==> src/rtl/mem_pkg.sv <==
// Shared types and widths for the memory line port and its arbiter.
package mem_pkg;

   localparam int LINE_W = 128;
   localparam int ADDR_W = 32;

   typedef enum logic [1:0] {IDLE, BUSY, RESP} arb_state_t;

   // Enum values double as bit positions in the rr_arb2 request vector
   typedef enum logic {ICACHE, DCACHE} req_id_t;

   typedef enum logic {READ, WRITE} mem_op_t;

endpackage

==> src/rtl/mem_arbiter_if.sv <==
// Bundle of the icache, dcache and backing-memory line ports around mem_arbiter.
interface mem_arbiter_if;
   import mem_pkg::*;

   logic              in_ic_read_en;
   logic              in_ic_write_en;
   logic [ADDR_W-1:0] in_ic_addr;
   logic [LINE_W-1:0] in_ic_write_data;
   logic [LINE_W-1:0] out_ic_read_data;
   logic              out_ic_ready;

   logic              in_dc_read_en;
   logic              in_dc_write_en;
   logic [ADDR_W-1:0] in_dc_addr;
   logic [LINE_W-1:0] in_dc_write_data;
   logic [LINE_W-1:0] out_dc_read_data;
   logic              out_dc_ready;

   logic              out_mem_read_en;
   logic              out_mem_write_en;
   logic [ADDR_W-1:0] out_mem_addr;
   logic [LINE_W-1:0] out_mem_write_data;
   logic [LINE_W-1:0] in_mem_read_data;
   logic              in_mem_ready;

   logic              out_busy;

   // The arbiter is the slave; caches plus memory together form the master side
   modport slave (
      input  in_ic_read_en, in_ic_write_en, in_ic_addr, in_ic_write_data,
      output out_ic_read_data, out_ic_ready,
      input  in_dc_read_en, in_dc_write_en, in_dc_addr, in_dc_write_data,
      output out_dc_read_data, out_dc_ready,
      output out_mem_read_en, out_mem_write_en, out_mem_addr, out_mem_write_data,
      input  in_mem_read_data, in_mem_ready,
      output out_busy
   );

   modport master (
      output in_ic_read_en, in_ic_write_en, in_ic_addr, in_ic_write_data,
      input  out_ic_read_data, out_ic_ready,
      output in_dc_read_en, in_dc_write_en, in_dc_addr, in_dc_write_data,
      input  out_dc_read_data, out_dc_ready,
      input  out_mem_read_en, out_mem_write_en, out_mem_addr, out_mem_write_data,
      output in_mem_read_data, in_mem_ready,
      input  out_busy
   );

endinterface

==> src/rtl/rr_arb2.sv <==
// Combinational two-way round-robin pick; on a tie the side that did not win last time wins.
module rr_arb2
   import mem_pkg::*;
(
   input  logic [1:0] req,
   input  req_id_t    last_grant,
   output logic       valid,
   output req_id_t    grant
);

   always_comb begin
      valid = |req;
      grant = ICACHE;
      if (&req) begin
         grant = (last_grant == ICACHE) ? DCACHE : ICACHE;
      end else if (req[DCACHE]) begin
         grant = DCACHE;
      end
   end

endmodule

==> src/rtl/mem_arbiter.sv <==
// Serialises icache and dcache line requests onto the single memory port, one transaction at a time.
module mem_arbiter
   import mem_pkg::*;
(
   input  logic         clk,
   input  logic         reset,
   mem_arbiter_if.slave bus
);

   arb_state_t        state;
   req_id_t           owner;
   req_id_t           last_grant;
   mem_op_t           op;
   logic [ADDR_W-1:0] addr_q;
   logic [LINE_W-1:0] wdata_q;
   logic [LINE_W-1:0] ic_rdata_q;
   logic [LINE_W-1:0] dc_rdata_q;
   logic              ic_ready_q;
   logic              dc_ready_q;
   logic              busy_q;

   logic              ic_req;
   logic              dc_req;
   logic              pick_valid;
   req_id_t           pick;
   logic              pick_read;
   logic [ADDR_W-1:0] pick_addr;
   logic [LINE_W-1:0] pick_wdata;

   assign ic_req = bus.in_ic_read_en | bus.in_ic_write_en;
   assign dc_req = bus.in_dc_read_en | bus.in_dc_write_en;

   rr_arb2 u_rr_arb2 (
      .req        ({dc_req, ic_req}),
      .last_grant (last_grant),
      .valid      (pick_valid),
      .grant      (pick)
   );

   // A requester raising both enables is served as a read
   always_comb begin
      pick_read  = bus.in_ic_read_en;
      pick_addr  = bus.in_ic_addr;
      pick_wdata = bus.in_ic_write_data;
      if (pick == DCACHE) begin
         pick_read  = bus.in_dc_read_en;
         pick_addr  = bus.in_dc_addr;
         pick_wdata = bus.in_dc_write_data;
      end
   end

   always_ff @(posedge clk or negedge reset) begin
      if (!reset) begin
         state      <= IDLE;
         owner      <= ICACHE;
         last_grant <= DCACHE;
         op         <= READ;
         addr_q     <= '0;
         wdata_q    <= '0;
         ic_rdata_q <= '0;
         dc_rdata_q <= '0;
         ic_ready_q <= 1'b0;
         dc_ready_q <= 1'b0;
         busy_q     <= 1'b0;
      end else begin
         ic_ready_q <= 1'b0;
         dc_ready_q <= 1'b0;
         case (state)
            IDLE: begin
               if (pick_valid) begin
                  owner      <= pick;
                  last_grant <= pick;
                  op         <= pick_read ? READ : WRITE;
                  addr_q     <= pick_addr;
                  wdata_q    <= pick_wdata;
                  busy_q     <= 1'b1;
                  state      <= BUSY;
               end
            end
            BUSY: begin
               if (bus.in_mem_ready) begin
                  if (owner == ICACHE) begin
                     ic_ready_q <= 1'b1;
                     if (op == READ) ic_rdata_q <= bus.in_mem_read_data;
                  end else begin
                     dc_ready_q <= 1'b1;
                     if (op == READ) dc_rdata_q <= bus.in_mem_read_data;
                  end
                  state <= RESP;
               end
            end
            RESP: begin
               busy_q <= 1'b0;
               state  <= IDLE;
            end
            default: begin
               busy_q <= 1'b0;
               state  <= IDLE;
            end
         endcase
      end
   end

   // Enables drop in the ready cycle so memory never sees a restart
   assign bus.out_mem_read_en    = (state == BUSY) && (op == READ)  && !bus.in_mem_ready;
   assign bus.out_mem_write_en   = (state == BUSY) && (op == WRITE) && !bus.in_mem_ready;
   assign bus.out_mem_addr       = addr_q;
   assign bus.out_mem_write_data = wdata_q;
   assign bus.out_ic_read_data   = ic_rdata_q;
   assign bus.out_ic_ready       = ic_ready_q;
   assign bus.out_dc_read_data   = dc_rdata_q;
   assign bus.out_dc_ready       = dc_ready_q;
   assign bus.out_busy           = busy_q;

endmodule

==> src/flat_wrapper.sv <==
// flat-port wrapper written by rule: the top's interface ports become plain ports
module mem_arbiter_flat import mem_pkg::*;
  (clk, reset, bus_in_ic_read_en, bus_in_ic_write_en, bus_in_ic_addr, bus_in_ic_write_data, bus_out_ic_read_data, bus_out_ic_ready, bus_in_dc_read_en, bus_in_dc_write_en, bus_in_dc_addr, bus_in_dc_write_data, bus_out_dc_read_data, bus_out_dc_ready, bus_out_mem_read_en, bus_out_mem_write_en, bus_out_mem_addr, bus_out_mem_write_data, bus_in_mem_read_data, bus_in_mem_ready, bus_out_busy);
  mem_arbiter_if bus_i ();
  input  logic clk;
  input  logic reset;
  input wire logic [$bits(bus_i.in_ic_read_en)-1:0] bus_in_ic_read_en;
  input wire logic [$bits(bus_i.in_ic_write_en)-1:0] bus_in_ic_write_en;
  input wire logic [$bits(bus_i.in_ic_addr)-1:0] bus_in_ic_addr;
  input wire logic [$bits(bus_i.in_ic_write_data)-1:0] bus_in_ic_write_data;
  output wire logic [$bits(bus_i.out_ic_read_data)-1:0] bus_out_ic_read_data;
  output wire logic [$bits(bus_i.out_ic_ready)-1:0] bus_out_ic_ready;
  input wire logic [$bits(bus_i.in_dc_read_en)-1:0] bus_in_dc_read_en;
  input wire logic [$bits(bus_i.in_dc_write_en)-1:0] bus_in_dc_write_en;
  input wire logic [$bits(bus_i.in_dc_addr)-1:0] bus_in_dc_addr;
  input wire logic [$bits(bus_i.in_dc_write_data)-1:0] bus_in_dc_write_data;
  output wire logic [$bits(bus_i.out_dc_read_data)-1:0] bus_out_dc_read_data;
  output wire logic [$bits(bus_i.out_dc_ready)-1:0] bus_out_dc_ready;
  output wire logic [$bits(bus_i.out_mem_read_en)-1:0] bus_out_mem_read_en;
  output wire logic [$bits(bus_i.out_mem_write_en)-1:0] bus_out_mem_write_en;
  output wire logic [$bits(bus_i.out_mem_addr)-1:0] bus_out_mem_addr;
  output wire logic [$bits(bus_i.out_mem_write_data)-1:0] bus_out_mem_write_data;
  input wire logic [$bits(bus_i.in_mem_read_data)-1:0] bus_in_mem_read_data;
  input wire logic [$bits(bus_i.in_mem_ready)-1:0] bus_in_mem_ready;
  output wire logic [$bits(bus_i.out_busy)-1:0] bus_out_busy;
  assign bus_i.in_ic_read_en = bus_in_ic_read_en;
  assign bus_i.in_ic_write_en = bus_in_ic_write_en;
  assign bus_i.in_ic_addr = bus_in_ic_addr;
  assign bus_i.in_ic_write_data = bus_in_ic_write_data;
  assign bus_out_ic_read_data = bus_i.out_ic_read_data;
  assign bus_out_ic_ready = bus_i.out_ic_ready;
  assign bus_i.in_dc_read_en = bus_in_dc_read_en;
  assign bus_i.in_dc_write_en = bus_in_dc_write_en;
  assign bus_i.in_dc_addr = bus_in_dc_addr;
  assign bus_i.in_dc_write_data = bus_in_dc_write_data;
  assign bus_out_dc_read_data = bus_i.out_dc_read_data;
  assign bus_out_dc_ready = bus_i.out_dc_ready;
  assign bus_out_mem_read_en = bus_i.out_mem_read_en;
  assign bus_out_mem_write_en = bus_i.out_mem_write_en;
  assign bus_out_mem_addr = bus_i.out_mem_addr;
  assign bus_out_mem_write_data = bus_i.out_mem_write_data;
  assign bus_i.in_mem_read_data = bus_in_mem_read_data;
  assign bus_i.in_mem_ready = bus_in_mem_ready;
  assign bus_out_busy = bus_i.out_busy;
  mem_arbiter u_core (.clk(clk), .reset(reset), .bus(bus_i));
endmodule
==> config.mk <==
export PLATFORM = asap7
export DESIGN_NAME = mem_arbiter_flat
export DESIGN_NICKNAME = d
export VERILOG_FILES = /design/src/rtl/mem_pkg.sv /design/src/rtl/mem_arbiter_if.sv /design/src/rtl/rr_arb2.sv /design/src/rtl/mem_arbiter.sv /design/src/flat_wrapper.sv
export SDC_FILE = /design/constraint.sdc
export NUM_CORES = 1
export LEC_CHECK = 0
export BUFFER_PORTS_ARGS = -buffer_cell BUFx2_ASAP7_75t_R
export CAP_MARGIN = 5
export CORE_AREA = 1 1 29.2 29.4
export CORNER = TC
export CTS_BUF_LIST = BUFx16f_ASAP7_75t_R
export DETAILED_ROUTE_END_ITERATION = 16
export DIE_AREA = 0 0 30.2 30.4
export MAX_ROUTING_LAYER = M5
export SLEW_MARGIN = 10
export SYNTH_ARGS = -nofsm -noshare
export SYNTH_HDL_FRONTEND = slang
export SYNTH_SLANG_ARGS = --single-unit
==> constraint.sdc <==
# times in ps, capacitances in fF
create_clock -name clk -period 300 [get_ports clk]
set_input_delay 60 -clock clk [delete_from_list [all_inputs] [get_ports clk]]
set_output_delay 60 -clock clk [all_outputs]
set_load 0.5 [all_outputs]
-- Word-level counts from Yosys, hierarchy flattened
Cells that the tools add are included.
- register bits after elaboration: 424
- output and inout port bits: 421
- logic and storage cells: 50
- equality and inequality tests: 3
- mux-type cells: 18
- bitwise logic cells: 5
- reduce and logical (&&, ||, !) cells: 13
- operators by type and width (kind ; count):
    128-bit 2-to-1 mux ; 1
    32-bit 2-to-1 mux ; 1
    1-bit 2-to-1 mux ; 12
    2-bit AND reduction ; 4
    4-bit AND reduction ; 2
    1-bit logical AND ; 4
    2-bit 2-to-1 mux ; 2
    2-bit one-hot mux with 2 select lines ; 1
    1-bit NOT ; 3
    2-bit by 1-bit equality test with 1-bit output (second input constant) ; 1
    2-bit zero test ; 1
    2-bit by 1-bit inequality test with 1-bit output (second input constant) ; 1
    2-bit inequality test (second input constant) ; 1
    1-bit OR ; 2
    1-bit one-hot mux with 2 select lines ; 1
    2-bit OR reduction ; 1
    1-bit zero test ; 1

-- Depth between registers and ports, before layout
Gate-level depths: netlist of the first run.
- depth after elaboration: 5
- gate-level depth with buffers: 7
- depth with buffers taken out: 4

-- Modules after synthesis
Synthesis of the first run repeated with hierarchy kept, for this count alone.
- cells, all modules: 2240
- area total of the unflattened synthesis: 315.424 um2
- by module, submodules not included (module ; instances ; cells an instance ; area an instance (um2) ; sequential area each (um2)):
    mem_arbiter ; 1 ; 2237 ; 315.161 ; 160.730
    rr_arb2 ; 1 ; 3 ; 0.262 ; 0.000

-- Least setup slack after synthesis of the first run
OpenSTA, ideal clock, no wires.
- path type: reg2reg
- start: register u_core.state[1]
- end: register u_core.op
- setup time: 28.2 ps
- data arrival time: 224.3 ps
- data required time: 271.8 ps
- setup slack: 47.5 ps
- stages on the path, launching flop included: 7
- buffers on the path: 2
- period minus slack after synthesis: 252.5 ps
- path through: DFFASRHQNx1 NAND2x1 AO21x1 BUFx2 BUFx2 AO221x1 OAI21x1
- longest elaborated chain between the ends: 2
- RTL lines (element ; line ; source):
    from (decl) ; mem_arbiter.sv:10 ; arb_state_t state;
    from (signal assigned) ; mem_arbiter.sv:54 ; state <= IDLE;
    from (signal assigned) ; mem_arbiter.sv:77 ; state <= BUSY;
    from (signal assigned) ; mem_arbiter.sv:89 ; state <= RESP;
    2-bit zero test ; mem_arbiter.sv:68 ; case (state)
    2-bit AND reduction (no line) ; - ;
    to (signal assigned) ; mem_arbiter.sv:73 ; op <= pick_read ? READ : WRITE;
    to (decl) ; mem_arbiter.sv:13 ; mem_op_t op;
No other way between the ends.
A chain may end at the register's enable or synchronous reset.

-- Worst setup path after layout of the first run
- start: register u_core.state[1]
- end: output bus_out_mem_write_en
- longest elaborated chain between the ends: 3
- RTL lines (element ; line ; source):
    2-bit by 1-bit equality test with 1-bit output ; mem_arbiter.sv:106 ; assign bus.out_mem_write_en = (state == BUSY) && (op == WRITE) && !bus.in_mem_ready;
    1-bit logical AND (2 in a row) ; mem_arbiter.sv:106 ;
    to (decl) ; flat_wrapper.sv:20 ; output wire logic [$bits(bus_i.out_mem_write_en)-1:0] bus_out_mem_write_en;
No other way between the ends.

==> results of run 1 <==
==> logic make-up after synthesis <==
kind of cell / count (synthesis)
other cells: 1
flops: 424
buf+inv: 552
compound gates: 585
simple gates: 432
==> worst max-delay path: stages (launching register included) <==
cell and delay, ps:
DFFASRHQNx1 60, BUFx3 22, INVx1 7, OR3x1 33, NOR2x1 12, BUFx3 20
==> layout make-up <==
cell class              count  area share
flip-flops and latches    424      0.4064
multi-input cells        1017      0.2587
repair buffers           1021      0.1984
inverters                 424     0.04689
tie cells                 424     0.04689
clock buffers              25     0.02027
well taps                 261     0.01924
clock inverters            19    0.003281
==> flip-flops by register name (all words and copies together) (netlist names) <==
signal	count
u_core.bus.out_dc_read_data	128
u_core.last_grant	1
u_core.state	2
u_core.owner	1
u_core.bus.out_dc_ready	1
u_core.bus.out_busy	1
u_core.op	1
u_core.bus.out_ic_ready	1
u_core.bus.out_mem_addr	32
u_core.bus.out_ic_read_data	128
u_core.bus.out_mem_write_data	128
==> cells in the final DEF (no fill, tap or decap), types with 2 or more instances in the layout <==
| cell type | netlist | routed |
|---|---|---|
| BUFx2 | 53 | 963 |
| INVx1 | 424 | 427 |
| DFFASRHQNx1 | 424 | 424 |
| TIEHIx1 | 1 | 424 |
| NAND2x1 | 259 | 259 |
| OA21x2 | 257 | 257 |
| AND2x2 | 163 | 163 |
| AO21x1 | 164 | 163 |
| OA22x2 | 160 | 160 |
| BUFx16f | 0 | 25 |
| BUFx3 | 24 | 24 |
| BUFx6f | 14 | 16 |
| INVx2 | 0 | 10 |
| BUFx10 | 0 | 7 |
| BUFx4f | 11 | 5 |
| BUFx12f | 26 | 3 |
| NOR2x1 | 2 | 2 |
| OR4x1 | 2 | 2 |
| OR2x2 | 2 | 2 |
| OAI21x1 | 2 | 2 |
| INVx4 | 0 | 2 |
| INVx3 | 0 | 2 |
| BUFx24 | 0 | 2 |
==> power breakdown <==
| part | internal [mW] | total, mW | switching, mW |
|---|---|---|---|
| sequential | 2.94 | 3.39 | 0.449 |
| combinational | 2.38 | 4.25 | 1.87 |
| clock | 0.594 | 1.21 | 0.611 |
==> stage by stage <==
stage	setup WS (ps)	setup TNS, ps	power (mW)	hold WS (ps)	util
final	2.688	0	8.847	3.989	0.5007
after CTS	-4.180	-4.180	8.875	0.1568	0.4994
after global placement	12.74	0	7.612	65.72	0.4795
after floorplan	47.48	0	6.298	33.33	-
after detailed placement	11.06	0	7.649	65.13	0.4795
after global routing	-6.533	-23.65	9.162	0.1734	0.5007
==> final timing paths <==
path	from	endpoint	slack, ps	cells after the start
setup / recovery	u_core.state[1]	bus_out_mem_write_en	3	5
hold / removal	bus_in_mem_read_data[111]	u_core.bus.out_dc_read_data[111]	4	2
setup reg to reg	u_core.state[1]	u_core.bus.out_dc_read_data[27]	4	7
hold reg to reg	u_core.bus.out_ic_read_data[79]	u_core.bus.out_ic_read_data[79]	70	2
max in group asynchronous	reset	u_core.bus.out_dc_read_data[84]	161	4
min in group asynchronous	reset	u_core.bus.out_mem_addr[6]	21	3
==> layer usage <==
metal,up-vias,global-route usage
M5,0,0.04664
M7,-,-
M6,0,-
M1,8461,-
M4,494,0.07487
M3,1919,0.2086
M2,12800,0.2552
==> repair_timing <==
action                                  4_1_cts  5_1_grt
pin swaps                                     0        1
hold endpoints to repair                    174        8
setup buffers                                 2        1
gates resized for setup                       1       12
hold buffers                                 85        6
endpoints found under the setup margin        1       35
==> summary.md, run 1 <==
| Metric | Value |
|---|---|
| Post-synth top cells | DFFASRHQNx1, INVx1, NAND2x1 |
| Reg area | 160.7 um2 |
| Mean post-synth cell area | 0.1493 um2 |
| Layout area overhead | 32.85% |
| Tot GR Track Use | 0.1528 |
| CP endpoint kind | output port |
| Clock tree buffer depth | 3 |
| ANT nets after route | 0 |
| WL M2 | 3147 um |
| Routed WL per cell | 2.578 um |
| WL M3 | 3931 um |
| Pwr Density | 22,370 nW/um2 |
| Peak supply drop | 7055 uV |
| Post-synth top area share | 0.5399 |
| GP Congestion | 0.6724 |
| DR pass1 iterations | 4 |
| Critical path data arrival time | 237 ps |
| Final Routed Wirelength | 9319 um |
| Mapped Area | 297.7 um2 |
| RSZ-0062 raised after global routing | yes |
| Skew final | 11.59 ps |
| Synth warn | 1 |
| DR WL M4 | 1583 um |
| Placed Area | 378.8 um2 |
| Max layer used | M5 |
| H-tree depth | 1 |
| Cell leakage power | 276.7 nW |
| Synth top area cells | DFFASRHQNx1, OA21x2, OA22x2 |
| Clock slew at reported path FFs | 19 ps |
| Sink Count | 424 |
| Via Count | 23,670 |
| GRT overflow | 0 |
| Fin nets | 3,792 |
| Largest family of logic cells by synthesized area | compound AO/OA/AOI/OAI gates |
| Complex-gate fraction of the synthesized area | 0.2163 |
| Core box area | 790.0 um2 |
| Final setup vio count | 0 |
| Slew Limit Fails | 0 |
| Simple-Gate Fraction of Synth Area | 0.1273 |
| Post-Layout Cell Count | 3,615 |
| Slew margin rel. | 0.5514 |
| DIE AREA | 918.1 um2 |
| Root buffer cell | BUFx16f |
| Critical path peak fanout | 2 |
| Global-route wire length before repair | 13,390 um |
| Worst skew pair latency | 81 ps |
| DR DRC count | 0 |
| Ys async rst share | 1.000 |
| Adder-cell area share of the yosys netlist | 0 |
| Initial Util | 0.3769 |
| Worst EP required | 240 ps |
| DP HPWL | 7261 um |
| Number of distinct library cells after synthesis | 23 |
| Final hold violation count | 0 |
| First DRT Iteration DRCs | 450 |
| DR vias/cell | 6.548 |
| # IOs | 876 |
| FF+latch count, synth | 424 |
| Port bufs | 875 |
| TritonCTS clock tree | done |
| Number of cell rows | 104 |
| Vias in the first global route | 22,320 |
| Max Clock Freq | 3363 MHz |
| DP Cell Count | 3,477 |
| Post-synthesis cell count | 1,994 |
| Min Tclk post-route | 297.3 ps |
| Min-delay worst type | input pin to flop |
| Max-cap violations | 0 |
| Part of the cycle the worst path needs | 0.9910 |
| Largest net degree at the start of global routing | 83 |
| Run status | complete, no violations |
| Xor-xnor portion of the synthesized cell area | 0 |
| Fillers | 4,162 |
| Largest area contributor in the netlist | DFFASRHQNx1 |
| Die Span Y | 30.40 um |
| Die Width | 30.20 um |
| Worst Max-Slew Pin Slew | 143.5 ps |
| Type of origin of the critical path | flop |
| Layout cell share with drive strength beyond 1 | 0.4908 |
| TritonCTS Buffers | 25 |
| Final Cell Area | 395.5 um2 |
| Antenna cell count | 0 |
| Critical path type | flop to output port |
| Multi-input logic area | 102.3 um2 |
| Post-synth top flop | DFFASRHQNx1 |
| Post-synthesis sequential area ratio | 0.5399 |
(Power assumes the default switching activity.)
==> inputs of run 2 (changes only) <==
Settings changed: BUFFER_PORTS_ARGS -buffer_cell BUFx2_ASAP7_75t_R to -buffer_cell BUFx4_ASAP7_75t_R.
==> run 2 against run 1 <==
Net effect: worst setup slack worse by 0.71 ps; die area stayed put; total power increased by 6.5%; combinational power grew 13%; clock-buffer cell count is the same; largest cell class unchanged; non-clock buffer count shrank 78; critical endpoint unchanged; final cell count shrank 2.1%; clock power hardly changed; first-iteration DRC count fell by 6.4%; sequential cell count unchanged; sequential power is essentially flat.
==> summary.md, run 2 (synthesized netlist as in run 1, its figures left out) <==
| Metric | Value |
|---|---|
| Sink Count | 424 (unchanged) |
| Min-delay worst type | input pin to flop |
| Worst skew pair latency | 76 ps (-4 ps) |
| Via Count | 23,070 (-2.5%) |
| Number of cell rows | 104 (unchanged) |
| WL M3 | 3909 um (-0.56%) |
| Max Clock Freq | 3355 MHz (-0.24%) |
| Type of origin of the critical path | flop |
| Routed WL per cell | 2.730 um (+5.9%) |
| GRT overflow | 0 (unchanged) |
| Commonest non-fill, non-tap cell in the layout | BUFx4 |
| Sum of negative setup slack | 0 ps (unchanged) |
| H-tree depth | 1 (unchanged) |
| Tot Pwr | 9.426 mW (+6.5%) |
| Max-cap violations | 0 (unchanged) |
| DR WL M4 | 1744 um (+10%) |
| Cell leakage power | 321.2 nW (+16%) |
| Slew margin rel. | 0.3060 (-0.2454) |
| Final Cell Area | 416.6 um2 (+5.3%) |
| Skew final | 8.666 ps (-2.919 ps) |
| # IOs | 876 (unchanged) |
| Layout area overhead | 39.92% |
| TritonCTS clock tree | done |
| DR pass1 iterations | 4 (unchanged) |
| First DRT Iteration DRCs | 421 (-6.4%) |
| Clock slew at reported path FFs | 18 ps (about the same) |
| Final hold violation count | 0 (unchanged) |
| RSZ-0062 raised after global routing | yes |
| Run status | complete, no violations |
| DIE AREA | 918.1 um2 (unchanged) |
| Vias in the first global route | 21,950 (-1.7%) |
| Die Span Y | 30.40 um (unchanged) |
| GP Congestion | 0.6579 (-2.2%) |
| Final Util | 0.5273 (+0.02661) |
| Part of the cycle the worst path needs | 0.9934 (+0.002373) |
| Slew Limit Fails | 0 (unchanged) |
| DR vias/cell | 6.521 (-0.41%) |
| Root buffer cell | BUFx16f |
| Initial Util | 0.3769 (unchanged) |
| Setup crit start | u_core.state[1] |
| Fin nets | 3,714 (-2.1%) |
| Tot GR Track Use | 0.1598 (+0.007047) |
| TritonCTS Buffers | 25 (unchanged) |
| Hold depth | 2 (unchanged) |
| Final Routed Wirelength | 9658 um (+3.6%) |
| DP HPWL | 7679 um (+5.8%) |
| Most frequent cells in the layout | BUFx4, INVx1, DFFASRHQNx1, TIEHIx1, NAND2x1 |
| Worst Max-Slew Pin Slew | 222.1 ps (+78.53 ps) |
| Origin of the critical flop-to-flop path | u_core.last_grant |
| Largest net degree at the start of global routing | 83 (unchanged) |
| Critical path type | flop to output port |
| Worst EP required | 240 ps (about the same) |
| Placed Area | 405.7 um2 (+7.1%) |
| Core box area | 790.0 um2 (unchanged) |
| Pwr Density | 22,630 nW/um2 (+1.2%) |
| ANT nets after route | 0 (unchanged) |
| CP endpoint kind | output port |
| Min-delay src | bus_in_mem_read_data[57] |
| Layout cell share with drive strength beyond 1 | 0.4791 (-0.01166) |
| WL M2 | 3228 um (+2.6%) |
| Final setup vio count | 0 (unchanged) |
| Worst r2r path cells | 4 (-3) |
| Peak supply drop | 8094 uV (+15%) |
| Die Width | 30.20 um (unchanged) |
| Port bufs | 875 (unchanged) |
| Critical path data arrival time | 238 ps (about the same) |
| Clock tree buffer depth | 3 (unchanged) |
| Min Tclk post-route | 298.0 ps (+0.7119 ps) |
| Critical path peak fanout | 2 (unchanged) |
| Global-route wire length before repair | 13,780 um (+2.9%) |
| Antenna cell count | 0 (unchanged) |
| DR DRC count | 0 (unchanged) |
-- run 2: final timing paths --
check	to	slack [ps]
max	bus_out_mem_write_en	2
max in group asynchronous	u_core.bus.out_dc_read_data[22]	125
min in group asynchronous	u_core.bus.out_mem_write_data[12]	19
max reg2reg	u_core.bus.out_mem_write_data[23]	4
min	u_core.bus.out_ic_read_data[57]	10
min reg2reg	u_core.bus.out_dc_read_data[19]	70
-- run 2: timing repair --
action | in CTS | in global routing
hold endpoints to repair | 55 | 0
gates resized for setup | 3 | 7
endpoints found under the setup margin | 1 | 27
hold buffers | 3 | 0
cloned | 0 | 1
pin swaps | 2 | 3
setup buffers | 2 | 0
-- run 2: cell type report --
| cell class | count | area [um2] |
|---|---|---|
| inverters | 424 | 18.56 |
| tie cells | 424 | 18.55 |
| flip-flops and latches | 424 | 160.7 |
| well taps | 261 | 7.611 |
| multi-input cells | 1017 | 102.3 |
| clock buffers | 25 | 8.019 |
| fillers | 4281 | 373.4 |
| repair buffers | 943 | 99.00 |
| clock inverters | 20 | 1.793 |
-- run 2: power by group --
part	leakage (nW)	internal (mW)	total [mW]	switching, mW
Combinational	227	2.94	4.82	1.87
Sequential	80.3	2.94	3.39	0.453
Clock	14.2	0.597	1.21	0.615
Total	321	6.48	9.43	2.94
-- run 2: per-layer routing --
layer  track usage  vias up  part of all wire
M7               -        -                 0
M6               -        0                 0
M5         0.05656        0             0.080
M4         0.09105      501              0.18
M3          0.2105     1812              0.40
M2          0.2575    12450              0.33
M1               -     8306                 -
-- run 2: per-stage QoR --
stage          hold slack [ps]  worst slack [ps]  std cells
2_1_floorplan            33.33             47.48       2417
3_5_place_dp             69.67             16.26       3487
3_3_place_gp             69.94             16.11       3487
6_report                 9.574             1.976       3538
5_1_grt                  4.271            -9.282       3538
4_1_cts                  2.218            -6.946       3537
-- run 2: worst max-delay path, cell delays in order, from the launching register on --
cell	delay, ps
DFFASRHQNx1	62
BUFx3	24
INVx2	6
OR3x1	33
NOR2x1	16
BUFx4f	20
